File: src/rtl/shift_right_seq.sv
// shift_right_seq: lane-granular right shifter for words of LANES lanes of
// LANE_W bits each. Data moves toward lane 0, vacated upper lanes take the
// fill lane captured at accept. Illegal shifts (> MAX_SHIFT) return the
// input word unchanged with out_err set.
//
// Build option: define SHIFT_RIGHT_SEQ_FAST_EN to replace the iterative
// one-lane-per-cycle shifter with a single-cycle lane mux (IDLE -> DONE for
// every shift). Results and out_err are identical in both builds.
//
// Handshake: a word is accepted on a rising edge where in_valid && in_ready;
// a result is consumed on a rising edge where out_valid && out_ready.
// in_ready is high only in IDLE (and never during reset); out_valid is high
// only in DONE, where out and out_err are held stable until consumed.
// Inputs are not sampled outside the accepting edge.
module shift_right_seq #(
    parameter int LANE_W    = 12,
    parameter int LANES     = 8,
    parameter int MAX_SHIFT = 5
) (
    input  logic                      clk,
    input  logic                      rst,
    input  logic                      in_valid,
    output logic                      in_ready,
    input  logic [LANE_W*LANES-1:0]   in,
    input  logic [2:0]                shift,
    input  logic [LANE_W-1:0]         fill,
    output logic                      out_valid,
    input  logic                      out_ready,
    output logic [LANE_W*LANES-1:0]   out,
    output logic                      out_err,
    output logic [1:0]                state_dbg
);

    localparam int W = LANE_W * LANES;

    localparam logic [1:0] IDLE  = 2'd0;
`ifndef SHIFT_RIGHT_SEQ_FAST_EN
    localparam logic [1:0] SHIFT = 2'd1;
`endif
    localparam logic [1:0] DONE  = 2'd2;

    localparam logic [2:0] MAX_SHIFT_3 = 3'(MAX_SHIFT);

    logic [1:0]   state_q;
    logic [W-1:0] data_q;
    logic         err_q;
    logic         accept;
    logic         legal;

    assign legal  = (shift <= MAX_SHIFT_3);
    assign accept = in_valid && in_ready;

    assign in_ready  = (state_q == IDLE) && !rst;
    assign out_valid = (state_q == DONE);
    assign out       = data_q;
    assign out_err   = err_q;
    assign state_dbg = state_q;

`ifdef SHIFT_RIGHT_SEQ_FAST_EN

    logic [W-1:0] fast_data;

    // Full lane mux: lane i takes input lane i+shift, or fill past the top.
    always_comb begin
        fast_data = '0;
        for (int i = 0; i < LANES; i++) begin
            if (i + int'(shift) < LANES) begin
                fast_data[i*LANE_W +: LANE_W] = in[(i + int'(shift))*LANE_W +: LANE_W];
            end else begin
                fast_data[i*LANE_W +: LANE_W] = fill;
            end
        end
    end

    // Control: every accepted word goes straight to DONE.
    always_ff @(posedge clk or posedge rst) begin
        if (rst) begin
            state_q <= IDLE;
        end else begin
            case (state_q)
                IDLE:    if (accept) state_q <= DONE;
                DONE:    if (out_ready) state_q <= IDLE;
                default: state_q <= IDLE;
            endcase
        end
    end

    // Datapath: capture the shifted word (or the raw word if illegal) at accept.
    always_ff @(posedge clk or posedge rst) begin
        if (rst) begin
            data_q <= '0;
            err_q  <= 1'b0;
        end else if (accept) begin
            data_q <= legal ? fast_data : in;
            err_q  <= !legal;
        end
    end

`else

    logic [2:0]        cnt_q;
    logic [LANE_W-1:0] fill_q;

    // Control: zero or illegal shifts skip SHIFT; otherwise step until the
    // last lane move (cnt == 1 going to 0) and then present the result.
    always_ff @(posedge clk or posedge rst) begin
        if (rst) begin
            state_q <= IDLE;
        end else begin
            case (state_q)
                IDLE: begin
                    if (accept) begin
                        state_q <= ((shift == 3'd0) || !legal) ? DONE : SHIFT;
                    end
                end
                SHIFT:   if (cnt_q == 3'd1) state_q <= DONE;
                DONE:    if (out_ready) state_q <= IDLE;
                default: state_q <= IDLE;
            endcase
        end
    end

    // Datapath: load at accept, then move one lane toward lane 0 per SHIFT cycle.
    always_ff @(posedge clk or posedge rst) begin
        if (rst) begin
            data_q <= '0;
            err_q  <= 1'b0;
            cnt_q  <= 3'd0;
            fill_q <= '0;
        end else if (accept) begin
            data_q <= in;
            err_q  <= !legal;
            cnt_q  <= shift;
            fill_q <= fill;
        end else if (state_q == SHIFT) begin
            data_q <= {fill_q, data_q[W-1:LANE_W]};
            cnt_q  <= cnt_q - 3'd1;
        end
    end

`endif

endmodule

File: config.mk
export PLATFORM = asap7
export DESIGN_NAME = shift_right_seq
export DESIGN_NICKNAME = d
export VERILOG_FILES = /design/src/rtl/shift_right_seq.sv
export SDC_FILE = /design/constraint.sdc
export NUM_CORES = 1
export LEC_CHECK = 0
export BUFFER_PORTS_ARGS = -buffer_cell BUFx4_ASAP7_75t_R
export CAP_MARGIN = 20
export CORE_UTILIZATION = 45
export CORNER = BC
export CTS_CLUSTER_SIZE = 30
export DETAILED_ROUTE_END_ITERATION = 6
export PLACE_DENSITY = 0.84
export SLEW_MARGIN = 10
export SYNTH_ARGS = -nofsm -noshare
export SYNTH_HDL_FRONTEND = slang
export SYNTH_SLANG_ARGS = --single-unit
File: constraint.sdc
# times in ps, capacitances in fF
create_clock -name clk -period 1190 [get_ports clk]
set_clock_uncertainty 5 [all_clocks]
set_input_delay 238 -clock clk [delete_from_list [all_inputs] [get_ports clk]]
set_output_delay 238 -clock clk [all_outputs]
set_load 3 [all_outputs]
File: asap7_excerpts/config.mk
# Some lines of asap7/config.mk
# A value set with ?= is a default, which the design's own settings replace.
export DONT_USE_CELLS          = *x1p*_ASAP7* *xp*_ASAP7*
export DONT_USE_CELLS          += SDF* ICG*
export PLACE_DENSITY ?= 0.60
export MIN_ROUTING_LAYER       ?= M2
export MIN_CLK_ROUTING_LAYER   ?= M4
export MAX_ROUTING_LAYER       ?= M7
File: asap7_excerpts/tech.lef
# Some lines of asap7/lef/asap7_tech_1x_201209.lef
LAYER M1
  TYPE ROUTING ;
  DIRECTION VERTICAL ;
  PITCH 0.036 ;
  WIDTH 0.018 ;
END M1
LAYER M2
  TYPE ROUTING ;
  DIRECTION HORIZONTAL ;
  WIDTH 0.018 ;
  PITCH 0.045 0.036 ;
END M2
LAYER M3
  TYPE ROUTING ;
  DIRECTION VERTICAL ;
  PITCH 0.036 ;
  WIDTH 0.018 ;
END M3
LAYER M4
  TYPE ROUTING ;
  DIRECTION HORIZONTAL ;
  PITCH 0.048 ;
  WIDTH 0.024 ;
END M4
LAYER M5
  TYPE ROUTING ;
  DIRECTION VERTICAL ;
  PITCH 0.048 ;
  WIDTH 0.024 ;
END M5
LAYER M6
  TYPE ROUTING ;
  DIRECTION HORIZONTAL ;
  PITCH 0.064 ;
  WIDTH 0.032 ;
END M6
LAYER M7
  TYPE ROUTING ;
  DIRECTION VERTICAL ;
  PITCH 0.064 ;
  WIDTH 0.032 ;
  TYPE ROUTING ;
  DIRECTION VERTICAL ;
END M7
# Some lines of asap7/lef/asap7sc7p5t_28_R_1x_220121a.lef
SITE asap7sc7p5t
  CLASS CORE ;
  SIZE 0.054 BY 0.270 ;
END asap7sc7p5t
File: asap7_excerpts/setRC.tcl
# Some lines of asap7/setRC.tcl
# Resistance in kohm and capacitance in fF, per um of wire. Final timing uses extracted values instead.
set_layer_rc -layer M2 -resistance 4.62311E-02 -capacitance 1.84542E-01
set_layer_rc -layer M3 -resistance 3.63251E-02 -capacitance 1.53955E-01
set_layer_rc -layer M4 -resistance 2.03083E-02 -capacitance 1.89434E-01
set_layer_rc -layer M5 -resistance 1.93005E-02 -capacitance 1.71593E-01
set_layer_rc -layer M6 -resistance 1.18619E-02 -capacitance 1.76146E-01
set_layer_rc -layer M7 -resistance 1.25311E-02 -capacitance 1.47030E-01
set_wire_rc -signal -resistance 3.23151E-02 -capacitance 1.73323E-01
set_wire_rc -clock -resistance 5.13971E-02 -capacitance 1.44549E-01
File: asap7_excerpts/cells.lib
/* Excerpt of the cell library that the flow read, with its values unchanged. It holds, for a
   selection of cell families, the type with the most total area after synthesis of the first run.
   It also covers part of the worst setup path after layout of the first run. Delay tables are given
   for some arcs of that path. All files have the units and conditions of the first. Other cells,
   attributes and tables are omitted. */
/* asap7/lib/NLDM/asap7sc7p5t_AO_RVT_FF_nldm_211120.lib.gz */
library (asap7sc7p5t_AO_RVT_FF_nldm_211120) {
  delay_model : table_lookup;
  capacitive_load_unit (1,ff);
  leakage_power_unit : "1pW";
  time_unit : "1ps";
  voltage_unit : "1V";
  nom_temperature : 0;
  nom_voltage : 0.77;
  operating_conditions (PVT_0P77V_0C) {
    process : 1;
    temperature : 0;
    voltage : 0.77;
  }
  cell (AO32x1_ASAP7_75t_R) {
    area : 0.11664;
    leakage_power () {
      value : 81.0493;
    }
    pin (Y) {
      direction : output;
      function : "(A1 * A2 * A3) + (B1 * B2)";
    }
    pin (A1) {
      direction : input;
      capacitance : 0.555933;
      rise_capacitance : 0.551033;
      fall_capacitance : 0.555933;
    }
    pin (A2) {
      direction : input;
      capacitance : 0.469737;
      rise_capacitance : 0.469737;
      fall_capacitance : 0.466388;
    }
    pin (A3) {
      direction : input;
      capacitance : 0.517448;
      rise_capacitance : 0.517448;
      fall_capacitance : 0.513832;
    }
    pin (B1) {
      direction : input;
      capacitance : 0.485909;
      rise_capacitance : 0.485159;
      fall_capacitance : 0.485909;
    }
    pin (B2) {
      direction : input;
      capacitance : 0.443089;
      rise_capacitance : 0.443089;
      fall_capacitance : 0.437955;
    }
  }
}
/* asap7/lib/NLDM/asap7sc7p5t_INVBUF_RVT_FF_nldm_220122.lib.gz */
library (asap7sc7p5t_INVBUF_RVT_FF_nldm_211120) {
  lu_table_template (delay_template_7x7_x1) {
    variable_1 : input_net_transition;
    variable_2 : total_output_net_capacitance;
  }
  cell (BUFx2_ASAP7_75t_R) {
    area : 0.0729;
    leakage_power () {
      value : 86.9786;
    }
    pin (Y) {
      direction : output;
      function : "A";
    }
    pin (A) {
      direction : input;
      capacitance : 0.577042;
      rise_capacitance : 0.577042;
      fall_capacitance : 0.576706;
    }
  }
  cell (BUFx4_ASAP7_75t_R) {
    area : 0.10206;
    pin (Y) {
      direction : output;
      function : "A";
      timing () {
        related_pin : "A";
        timing_sense : positive_unate;
        timing_type : combinational;
        cell_fall (delay_template_7x7_x1) {
          index_1 ("5, 10, 20, 40, 80, 160, 320");
          index_2 ("2.88, 5.76, 11.52, 23.04, 46.08, 92.16, 184.32");
          values ( \
            "18.9473, 21.5124, 25.7711, 33.1743, 46.9534, 73.9535, 127.789", \
            "20.4529, 23.065, 27.3391, 34.754, 48.5328, 75.5265, 129.343", \
            "23.9217, 26.5185, 30.7907, 38.1769, 51.9492, 78.9506, 132.736", \
            "30.1347, 32.7855, 37.0947, 44.4477, 58.1987, 85.1778, 138.958", \
            "38.9961, 41.8456, 46.309, 53.9355, 67.826, 94.7909, 148.461", \
            "51.3636, 54.4924, 59.4302, 67.4496, 81.4959, 108.576, 162.229", \
            "68.7158, 72.2414, 77.7109, 86.2596, 100.606, 127.462, 180.908" \
          );
        }
      }
    }
    pin (A) {
      direction : input;
      capacitance : 0.581966;
      rise_capacitance : 0.581966;
      fall_capacitance : 0.581489;
    }
  }
  cell (INVx1_ASAP7_75t_R) {
    area : 0.04374;
    leakage_power () {
      value : 32.6162;
    }
    pin (Y) {
      direction : output;
      function : "!A";
    }
    pin (A) {
      direction : input;
      capacitance : 0.683716;
      rise_capacitance : 0.683678;
      fall_capacitance : 0.683716;
    }
  }
}
/* asap7/lib/NLDM/asap7sc7p5t_SIMPLE_RVT_FF_nldm_211120.lib.gz */
library (asap7sc7p5t_SIMPLE_RVT_FF_nldm_250407) {
  lu_table_template (delay_template_7x7) {
    variable_1 : input_net_transition;
    variable_2 : total_output_net_capacitance;
  }
  cell (AND3x1_ASAP7_75t_R) {
    area : 0.08748;
    pin (Y) {
      direction : output;
      function : "(A * B * C)";
      timing () {
        related_pin : "C";
        timing_sense : positive_unate;
        timing_type : combinational;
        cell_rise (delay_template_7x7) {
          index_1 ("5, 10, 20, 40, 80, 160, 320");
          index_2 ("0.72, 1.44, 2.88, 5.76, 11.52, 23.04, 46.08");
          values ( \
            "17.1344, 19.7394, 24.1915, 32.1907, 47.435, 77.6336, 137.918", \
            "17.804, 20.4043, 24.8589, 32.8505, 48.1122, 78.3154, 138.603", \
            "19.0026, 21.6116, 26.0782, 34.0846, 49.3432, 79.5548, 139.834", \
            "20.7297, 23.4116, 27.9541, 36.0842, 51.4143, 81.6178, 141.896", \
            "23.4045, 26.1564, 30.7353, 38.9204, 54.353, 84.6764, 144.965", \
            "27.0181, 29.9648, 34.7576, 43.1155, 58.604, 88.9535, 149.403", \
            "31.4445, 34.7351, 39.9432, 48.6956, 64.5387, 95.1238, 155.654" \
          );
        }
      }
    }
    pin (A) {
      direction : input;
      capacitance : 0.653322;
      rise_capacitance : 0.652422;
      fall_capacitance : 0.653322;
    }
    pin (B) {
      direction : input;
      capacitance : 0.612447;
      rise_capacitance : 0.612447;
      fall_capacitance : 0.601276;
    }
    pin (C) {
      direction : input;
      capacitance : 0.645417;
      rise_capacitance : 0.645417;
      fall_capacitance : 0.633478;
    }
  }
}
/* asap7/lib/NLDM/asap7sc7p5t_SEQ_RVT_FF_nldm_220123.lib */
library (asap7sc7p5t_SEQ_RVT_FF_nldm_220123) {
  cell (DFFASRHQNx1_ASAP7_75t_R) {
    area : 0.37908;
    leakage_power () {
      value : 190.671;
    }
    pin (QN) {
      direction : output;
      function : "IQN";
    }
    pin (CLK) {
      direction : input;
      capacitance : 0.503152;
      rise_capacitance : 0.503152;
      fall_capacitance : 0.502958;
    }
    pin (D) {
      direction : input;
      capacitance : 0.623429;
      rise_capacitance : 0.623429;
      fall_capacitance : 0.620511;
    }
    pin (RESETN) {
      direction : input;
      capacitance : 0.802909;
      rise_capacitance : 0.802909;
      fall_capacitance : 0.800303;
    }
    pin (SETN) {
      direction : input;
      capacitance : 1.16446;
      rise_capacitance : 1.16211;
      fall_capacitance : 1.16446;
    }
    ff (IQN,IQNN) {
      clear : "!SETN";
      clocked_on : "CLK";
      next_state : "!D";
      preset : "!RESETN";
    }
  }
}
== Word level (Yosys, flattened, before mapping) ==
Cells that the tools add are included.
Word-level totals
  register bits: 114
  input port bits: 115
  logic and storage cells: 31
Cells by class
  muxes and demuxes: 9
  add/sub/neg operators: 1
  eq/ne operators: 6
  magnitude comparators: 1
  reductions and logical operators: 9
Operator list (count)
  $mux W96: 2
  $mux W2: 4
  $mux W3: 2
  $pmux W2 S3: 1
  $ne A2 B2 Y1 const B: 2
  $eq A3 B1 Y1 const B: 1
  $le A3 B3 Y1 const B: 1
  $logic_not A3 Y1: 1
  $reduce_and A3 Y1: 1
  $sub A3 B1 Y3 const B: 1
  $eq A2 B1 Y1 const B: 1
  $eq A2 B2 Y1 const B: 1
  $logic_and A1 B1 Y1: 2
  $logic_not A1 Y1: 2
  $logic_not A2 Y1: 1
  $ne A2 B1 Y1 const B: 1
  $reduce_bool A2 Y1: 1
  $logic_or A1 B1 Y1: 1

== Logic depth before layout (Yosys ltp) ==
Gate-level depths: netlist of the first run.
  word-level depth: 6
  gate-level depth with buffers: 7

== Worst setup path before layout of the first run ==
OpenSTA, ideal clock, no wires.
  kind: input to output
  start point: input rst
  end point: output in_ready
  arrival: 530.1 ps
  stages: 2
  slack: 416.9 ps
  buffers on the path: 0
  cells stage by stage: INVx1 -> AND3x1
Between the ends
  longest elaborated chain between the ends: 2
RTL lines
  from (decl): RTL line 21  | input logic rst,
  $logic_not A1 Y1 (no source line)
  $logic_and A1 B1 Y1: RTL line 53  | assign in_ready = (state_q == IDLE) && !rst;
  to (decl): RTL line 23  | output logic in_ready,
No other way between the ends.

== Final worst setup path of the first run ==
Same ends and word-level chain as after synthesis.

== Cells and area after synthesis of the first run, for the excerpt's cell types ==
Cells by type
  DFFASRHQNx1: count 114, area 43.215 µm²
  AO32x1: count 84, area 9.798 µm²
  INVx1: count 104, area 4.549 µm²
  BUFx2: count 36, area 2.624 µm²
  AND3x1: count 3, area 0.262 µm²
  other types (20): count 166, area 16.198 µm²
  all cells: count 507, area 76.647 µm²

== Slew, load and delay along the final worst setup path of the first run ==
Extracted parasitics: loads include the wires, and delays are computed at the effective capacitance, not at the whole load.
Launch
  kind: input to output
  arrival at the input port: 238.0 ps
Arcs
  BUFx4: timing arc A->Y, edge in and out fall->fall, input wire delay 0.0 ps, input slew 0.1 ps, load capacitance 2.08 fF, arc delay 16.7 ps
  INVx2: timing arc A->Y, edge in and out fall->rise, input wire delay 0.1 ps, input slew 8.2 ps, load capacitance 43.24 fF, arc delay 51.7 ps
  AND3x1: timing arc C->Y, edge in and out rise->rise, input wire delay 6.3 ps, input slew 145.9 ps, load capacitance 0.61 fF, arc delay 25.9 ps
  BUFx4: timing arc A->Y, edge in and out rise->rise, input wire delay 0.0 ps, input slew 10.8 ps, load capacitance 3.58 fF, arc delay 20.1 ps
At the end point
  arrival: 359.8 ps
  data required time: 947.0 ps
  slack: 587.2 ps

==> flow_summary.json, run 1 <==
{
  "ctsHtreeMaxLevel": 4,
  "yosysSeqAreaShare": 0.564,
  "powerDensity_nw_per_um2": 8480,
  "yosys.area.top_type_share": 0.564,
  "areaGrowthSynthToFinish_pct": 42.3,
  "post-route-period-util": 0.507,
  "routedWlPerCell_um": 2.33,
  "cts_tree": "built",
  "critical_path_class": "in -> out",
  "hold_viol_final": 0,
  "drc": 0,
  "async_reset_ff_frac": 1.00,
  "grt.total_usage": 0.115,
  "portBuffers": 215,
  "ys_ff_latch": 114,
  "synth.avg_cell_area_um2": 0.151,
  "cp.arrival_ps": 360,
  "root_buffer": "BUFx4",
  "path_clk_slew_ps": 10,
  "gp_congestion": 0.582,
  "max-vdd-ir-drop_mv": 2.25,
  "grt_pass1_vias": 5917,
  "cts_hold_buf": 0,
  "yosys.area.top_type": "DFFASRHQNx1",
  "post_synth_num_cell_types": 25,
  "setup_viol": 0,
  "power.leakage_nw": 50.9,
  "viasPerCell": 7.12,
  "netlist_area_um2": 76.6,
  "cts_setup_buffers": 0,
  "rsz0062_at_grt": "false",
  "fin_setup_tns_ps": 0,
  "cts.sinks": 114,
  "die_w_um": 15.1,
  "rows": 48,
  "tightest_slew_ps": 248,
  "drv_slew": 0,
  "grt_max_degree": 102,
  "ios": 216,
  "coreArea_um2": 169,
  "yosys_most_used_dff": "DFFASRHQNx1",
  "synthTopCellsByArea": "DFFASRHQNx1, AO32x1, AO21x1",
  "die_area_um2": 227,
  "maxCapViolations": 0,
  "dr.pass1.iters": 4,
  "syn_inst": 507,
  "critical_path_required_ps": 947,
  "drt-total-wl_um": 2150,
  "grt_pass1_wl_um": 3220,
  "first_iter_violations": 224,
  "path_max_fanout": 44,
  "cts_inserted_buffers": 17,
  "synth_most_common_cell": "DFFASRHQNx1",
  "hold_path.class": "reg -> reg",
  "ant_nets": 0,
  "synth_warnings": 1,
  "die-height_um": 15.1,
  "hpwl_um": 1500,
  "period_needed_ps": 603,
  "synthTopCellsByCount": "DFFASRHQNx1, INVx1, AO32x1",
  "final_layout_size_suffix_gt1_frac": 0.340,
  "final_core_util": 0.647,
  "critPathLaunchType": "primary input",
  "n_fill_cell": 868,
  "slew_headroom": 0.224,
  "insertion_delay_ps": 61,
  "diodes": 0,
  "start_util": 0.454,
  "vias": 6573,
  "clockBufferDepth": 2,
  "overflow": 0,
  "cts-resized-gates": 0,
  "fmax_mhz": 1660,
  "outcome": "complete, no violations",
  "layout.nets": 929,
  "cp-end-kind": "output port"
}
[where the power goes]
part           switching, mW  total [mW]  internal [mW]
Clock                 0.0616       0.189          0.127
Sequential            0.0291       0.276          0.247
Combinational          0.239       0.461          0.222
Total                  0.329       0.925          0.596
[cells by family (layout without fill, tap and decap cells)]
kind of cell	Yosys count	count (layout)	share of synthesized area
simple gates	42	42	0.0493
buf+inv	150	357	0.109
flops	114	114	0.564
other cells	1	114	0.000571
compound gates	200	200	0.278
[cell type report]
class | instances | area [um^2] | share of cell area
clock buffer | 27 | 5.37 | 0.0492
tap | 96 | 2.80 | 0.0257
tie | 114 | 4.99 | 0.0457
clock inverter | 5 | 0.379 | 0.00348
inverter | 106 | 4.69 | 0.0431
sequential | 114 | 43.2 | 0.396
multi-input combinational | 242 | 25.1 | 0.230
timing repair buffer | 219 | 22.5 | 0.207
[flip-flops by register name, summed over array words and instances (netlist names)]
signal     cells
out           96
fill_q        12
cnt_q          3
state_dbg      2
out_err        1
[per-stage QoR]
stage	cell area, um^2	setup WS (ps)	power (mW)	std cells	hold slack, ps
after floorplan	81.6	417	0.594	620	40.5
after global placement	103	587	0.731	890	42.5
after detailed placement	103	584	0.736	890	42.5
after global routing	109	581	0.952	923	44.7
final	109	587	0.925	923	43.1
after CTS	109	583	0.925	922	43.1
[critical path: stages]
cell	delay, ps
BUFx4	17
INVx2	52
AND3x1	26
BUFx4	20
[worst paths after layout]
path | from | to | slack (ps) | cells past startpoint
worst max-delay path | rst | in_ready | 587 | 4
worst min-delay path | out[1]$_DFFE_PP0P_ | out[1]$_DFFE_PP0P_ | 43 | 2
worst max register to register | state_dbg[1]$_DFFE_PP0P_ | out[60]$_DFFE_PP0P_ | 791 | 4
worst min register to register | out[1]$_DFFE_PP0P_ | out[1]$_DFFE_PP0P_ | 43 | 2
max in group asynchronous | rst | out[20]$_DFFE_PP0P_ | 852 | 4
min in group asynchronous | rst | fill_q[3]$_DFFE_PP0P_ | 208 | 2
[metal layers]
layer / routed length [um] / track usage / vias up
M1: - / - / 2293
M2: 694 / 0.255 / 3542
M3: 982 / 0.209 / 640
M4: 376 / 0.0706 / 96
M5: 98 / 0.0361 / 2
M6: 0 / 0 / 0
M7: 0 / 0 / -
[layout by cell type, fill, tap and decap left out, types with 3 or more instances in the layout]
master and instances:
INVx1 103, AO21x1 77, TIEHIx1 114, INVx3 5
OA21x2 13, BUFx8 3, AND2x2 3, OR3x1 4
NAND2x1 15, AND3x1 3, NOR2x1 13, AO221x1 14
BUFx12 6, BUFx4 216, BUFx3 3, DFFASRHQNx1 114
AO32x1 84, AO21x2 9, BUFx10 16
Note: power is estimated with default switching activity, not from simulation.
==> inputs of run 2 (changes only) <==
clock period = 630 ps   (was 1190 ps; I/O delays follow)
==> flow_summary.json, run 2 (synthesis results as in run 1) <==
{
  "rows": 48,
  "die_w_um": 15.1,
  "ctsHtreeMaxLevel": 4,
  "slew_headroom": 0.254,
  "cts_tree": "built",
  "clockBufferDepth": 2,
  "post-place-cells": 890,
  "mostFrequentLayoutCells": "BUFx4, DFFASRHQNx1, TIEHIx1",
  "rsz0062_at_grt": "false",
  "power.leakage_nw": 49.9,
  "fin_setup_tns_ps": 0,
  "grt_pass1_wl_um": 3220,
  "portBuffers": 215,
  "critical_path_required_ps": 670,
  "largest_reg_flops": 96,
  "start_util": 0.454,
  "cts_inserted_buffers": 17,
  "die_area_um2": 227,
  "drv_slew": 0,
  "setup_viol": 0,
  "path_max_fanout": 96,
  "drt-total-wl_um": 2120,
  "hpwl_um": 1500,
  "hold_path.class": "reg -> reg",
  "drc": 0,
  "layout.nets": 928,
  "gp_congestion": 0.613,
  "cts-resized-gates": 0,
  "cp-end-kind": "flop",
  "hp-start": "out[3]$_DFFE_PP0P_",
  "tightest_slew_ps": 239,
  "first_iter_violations": 329,
  "m2Wirelength_um": 626,
  "grt.total_usage": 0.113,
  "max-vdd-ir-drop_mv": 3.92,
  "ios": 216,
  "final_common_cell": "BUFx4",
  "critPathLaunchType": "flop",
  "period_needed_ps": 375,
  "wl_m3_um": 947,
  "vias": 6596,
  "grt_pass1_vias": 5924,
  "final_core_util": 0.640,
  "post-route-period-util": 0.596,
  "coreArea_um2": 169,
  "cts.sinks": 114,
  "maxCapViolations": 0,
  "areaGrowthSynthToFinish_pct": 40.9,
  "fmax_mhz": 2660,
  "insertion_delay_ps": 61,
  "final_layout_size_suffix_gt1_frac": 0.337,
  "critPathLaunch": "state_dbg[1]$_DFFE_PP0P_",
  "m4_wirelength_um": 439,
  "hold_viol_final": 0,
  "ant_nets": 0,
  "critical_path_class": "reg -> reg",
  "viasPerCell": 7.18,
  "grt_max_degree": 106,
  "outcome": "complete, no violations",
  "dr.pass1.iters": 4,
  "overflow": 0,
  "root_buffer": "BUFx4",
  "diodes": 0,
  "final_cells": 919,
  "die-height_um": 15.1,
  "cp.arrival_ps": 415,
  "r2r-start": "state_dbg[1]$_DFFE_PP0P_",
  "powerDensity_nw_per_um2": 15800,
  "path_clk_slew_ps": 10,
  "cts_hold_buf": 0,
  "cts_setup_buffers": 0,
  "routedWlPerCell_um": 2.31,
  "n_fill_cell": 862
}
[run 2: report_power, final]
part | leakage (nW) | internal, mW | switching (mW)
Clock | 4.53 | 0.206 | 0.110
Combinational | 32.2 | 0.418 | 0.450
Sequential | 13.1 | 0.466 | 0.0521
[run 2: cell type report]
type	count	area, um^2	share of cell area
Timing Repair Buffer	218	22.3	0.206
Clock inverter	3	0.233	0.00216
Tap cell	96	2.80	0.0259
Sequential cell	114	43.2	0.400
Inverter	106	4.69	0.0435
Clock buffer	26	4.71	0.0436
Tie cell	114	4.99	0.0462
Multi-Input combinational cell	242	25.1	0.232
[run 2: layer usage]
| layer | track usage | vias up | part of all wire |
|---|---|---|---|
| M3 | 0.202 | 732 | 0.45 |
| M6 | 0 | 0 | 0 |
| M4 | 0.0780 | 110 | 0.21 |
| M5 | 0.0428 | 4 | 0.050 |
| M7 | 0 | - | 0 |
| M2 | 0.243 | 3462 | 0.30 |
| M1 | - | 2288 | - |
[run 2: per-stage QoR]
stage                     hold slack, ps  total power [mW]  cell area, um^2  setup slack (ps)
after floorplan                     40.5              1.12             81.6              80.9
after global placement              42.6              1.38              103               246
after detailed placement            42.9              1.39              103               244
after CTS                           43.3              1.70              108               263
after global routing                44.1              1.75              108               256
final                               43.2              1.70              108               255
[run 2: final timing paths]
kind                                       end  slack, ps  cells past startpoint
setup / recovery           out[22]$_DFFE_PP0P_        255                      4
hold / removal              out[3]$_DFFE_PP0P_         43                      2
setup reg to reg           out[22]$_DFFE_PP0P_        255                      4
hold reg to reg             out[3]$_DFFE_PP0P_         43                      2
max in group asynchronous  out[16]$_DFFE_PP0P_        447                      3
min in group asynchronous  out_err$_DFFE_PP0P_         73                      2
[run 2: worst max-delay path: stages, from the launching register on]
cell	delay, ps
DFFASRHQNx1	48
BUFx3	60
NAND2x1	92
AND2x4	62
AO21x1	29
==> inputs of run 3 (changes only) <==
PLACE_DENSITY = 0.86   (was 0.84)
clock period = 340 ps   (was 630 ps; I/O delays follow)
==> flow_summary.json, run 3 (synthesis results as in run 1) <==
{
  "outcome": "complete, no violations",
  "final_layout_size_suffix_gt1_frac": 0.342,
  "ant_nets": 0,
  "final_cells": 926,
  "cp.arrival_ps": 324,
  "reg2reg_to": "out[67]$_DFFE_PP0P_",
  "hold_depth": 2,
  "path_clk_slew_ps": 11,
  "first_iter_violations": 353,
  "drt-total-wl_um": 2090,
  "overflow": 0,
  "cts-resized-gates": 0,
  "grt_pass1_vias": 6025,
  "grt_pass1_wl_um": 3180,
  "p_seq_frac": 0.303,
  "fmax_mhz": 3620,
  "power.leakage_nw": 50.7,
  "critical_path_class": "reg -> reg",
  "routedWlPerCell_um": 2.25,
  "maxCapViolations": 0,
  "insertion_delay_ps": 61,
  "ctsHtreeMaxLevel": 4,
  "period_needed_ps": 276,
  "cp-end-kind": "flop",
  "switching_share": 0.366,
  "die_w_um": 15.1,
  "cts_setup_buffers": 0,
  "rows": 48,
  "use_m2": 0.242,
  "start_util": 0.454,
  "vias": 6547,
  "reg2reg_depth": 4,
  "path_max_fanout": 96,
  "tightest_slew_ps": 201,
  "grt_use_m3": 0.213,
  "clockBufferDepth": 2,
  "dr.pass1.iters": 6,
  "use_m4": 0.0466,
  "cts_tree": "built",
  "critical_path_required_ps": 388,
  "min_to": "fill_q[4]$_DFFE_PP0P_",
  "stdcell_area_um2": 109,
  "portBuffers": 215,
  "final_common_cell": "BUFx4",
  "grt_max_degree": 115,
  "max-vdd-ir-drop_mv": 6.85,
  "hpwl_um": 1470,
  "hold_viol_final": 0,
  "ios": 216,
  "critPathLaunchType": "flop",
  "cts_inserted_buffers": 17,
  "pwr-share-clk": 0.195,
  "hp-start": "fill[4]",
  "setup_viol": 0,
  "viasPerCell": 7.07,
  "r2r-start": "state_dbg[0]$_DFFE_PP0P_",
  "grt.total_usage": 0.112,
  "diodes": 0,
  "drc": 0,
  "gp_congestion": 0.608,
  "p_comb_frac": 0.502,
  "switchingPower_mw": 1.16,
  "drv_slew": 0,
  "die-height_um": 15.1,
  "areaGrowthSynthToFinish_pct": 41.9,
  "root_buffer": "BUFx4",
  "post-route-period-util": 0.812,
  "powerDensity_nw_per_um2": 29200,
  "rsz0062_at_grt": "false",
  "slew_headroom": 0.373,
  "cts.sinks": 114,
  "cts_hold_buf": 0,
  "hold_path.class": "in -> reg",
  "post_dp_cell_area_um2": 103,
  "total_power_mw": 3.18,
  "fin_setup_tns_ps": 0,
  "grt-busiest-layer": "M2",
  "largest_reg_flops": 96,
  "p_int_mw": 2.01,
  "die_area_um2": 227,
  "mostFrequentLayoutCells": "BUFx4, DFFASRHQNx1, TIEHIx1",
  "post-place-cells": 894,
  "coreArea_um2": 169,
  "layout.nets": 932,
  "reg2reg_slack_ps": 64
}
## run 3: changes by cell type in the layout (fill, tap and decap cells not counted)
cell,previous run,this run
BUFx2,4,0
INVx5,0,4
BUFx3,2,5
BUFx8,2,4
INVx4,1,3
BUFx12,3,2
BUFx6f,1,2
## run 3: layer usage
metal,up-vias,wire length (um)
M7,-,0
M6,0,0
M5,0,154
M4,139,315
M3,649,980
M2,3460,635
M1,2299,-
## run 3: critical path, cell delays in order (launching register included)
cell and delay (ps):
DFFASRHQNx1 53, INVx2 34, OR4x1 40, AND2x4 42
AO21x2 43
## run 3: worst max path at each step
stage | start | endpoint | slack [ps] | cells after the start
2_1_floorplan | rst | out[62]$_DFFE_PP0P_ | 12 | 6
3_3_place_gp | state_dbg[0]$_DFFE_PP0P_ | out[64]$_DFFE_PP0P_ | 100 | 4
3_5_place_dp | rst | out[9]$_DFFE_PP0P_ | 98 | 6
4_1_cts | state_dbg[0]$_DFFE_PP0P_ | state_dbg[0] | 72 | 2
5_1_grt | state_dbg[0]$_DFFE_PP0P_ | out[67]$_DFFE_PP0P_ | 63 | 4
6_report | state_dbg[0]$_DFFE_PP0P_ | out[67]$_DFFE_PP0P_ | 64 | 4
## run 3: final cells by class
class                   instances  area [um^2]
clock buffers                  23         4.53
inverters                     106         4.69
clock inverters                 9        0.816
multi-input cells             242         25.1
tie cells                     114         4.99
repair buffers                222         22.7
well taps                      96         2.80
fillers                       833         59.9
flip-flops and latches        114         43.2
## run 3: stage by stage
stage / util / setup slack [ps] / hold slack (ps)
2_1_floorplan: - / 12.3 / 40.5
3_3_place_gp: 0.613 / 99.6 / 42.6
3_5_place_dp: 0.613 / 98.3 / 43.0
4_1_cts: 0.645 / 71.9 / 19.8
5_1_grt: 0.645 / 62.6 / 17.4
6_report: 0.645 / 63.8 / 21.0
## run 3: power groups by stage
stage	sequential [mW]	combinational [mW]	clock, mW
6_report	0.962	1.59	0.618
5_1_grt	0.973	1.66	0.640
4_1_cts	0.963	1.59	0.622
3_5_place_dp	0.973	1.59	0
3_3_place_gp	0.968	1.57	0
2_1_floorplan	0.961	1.12	0
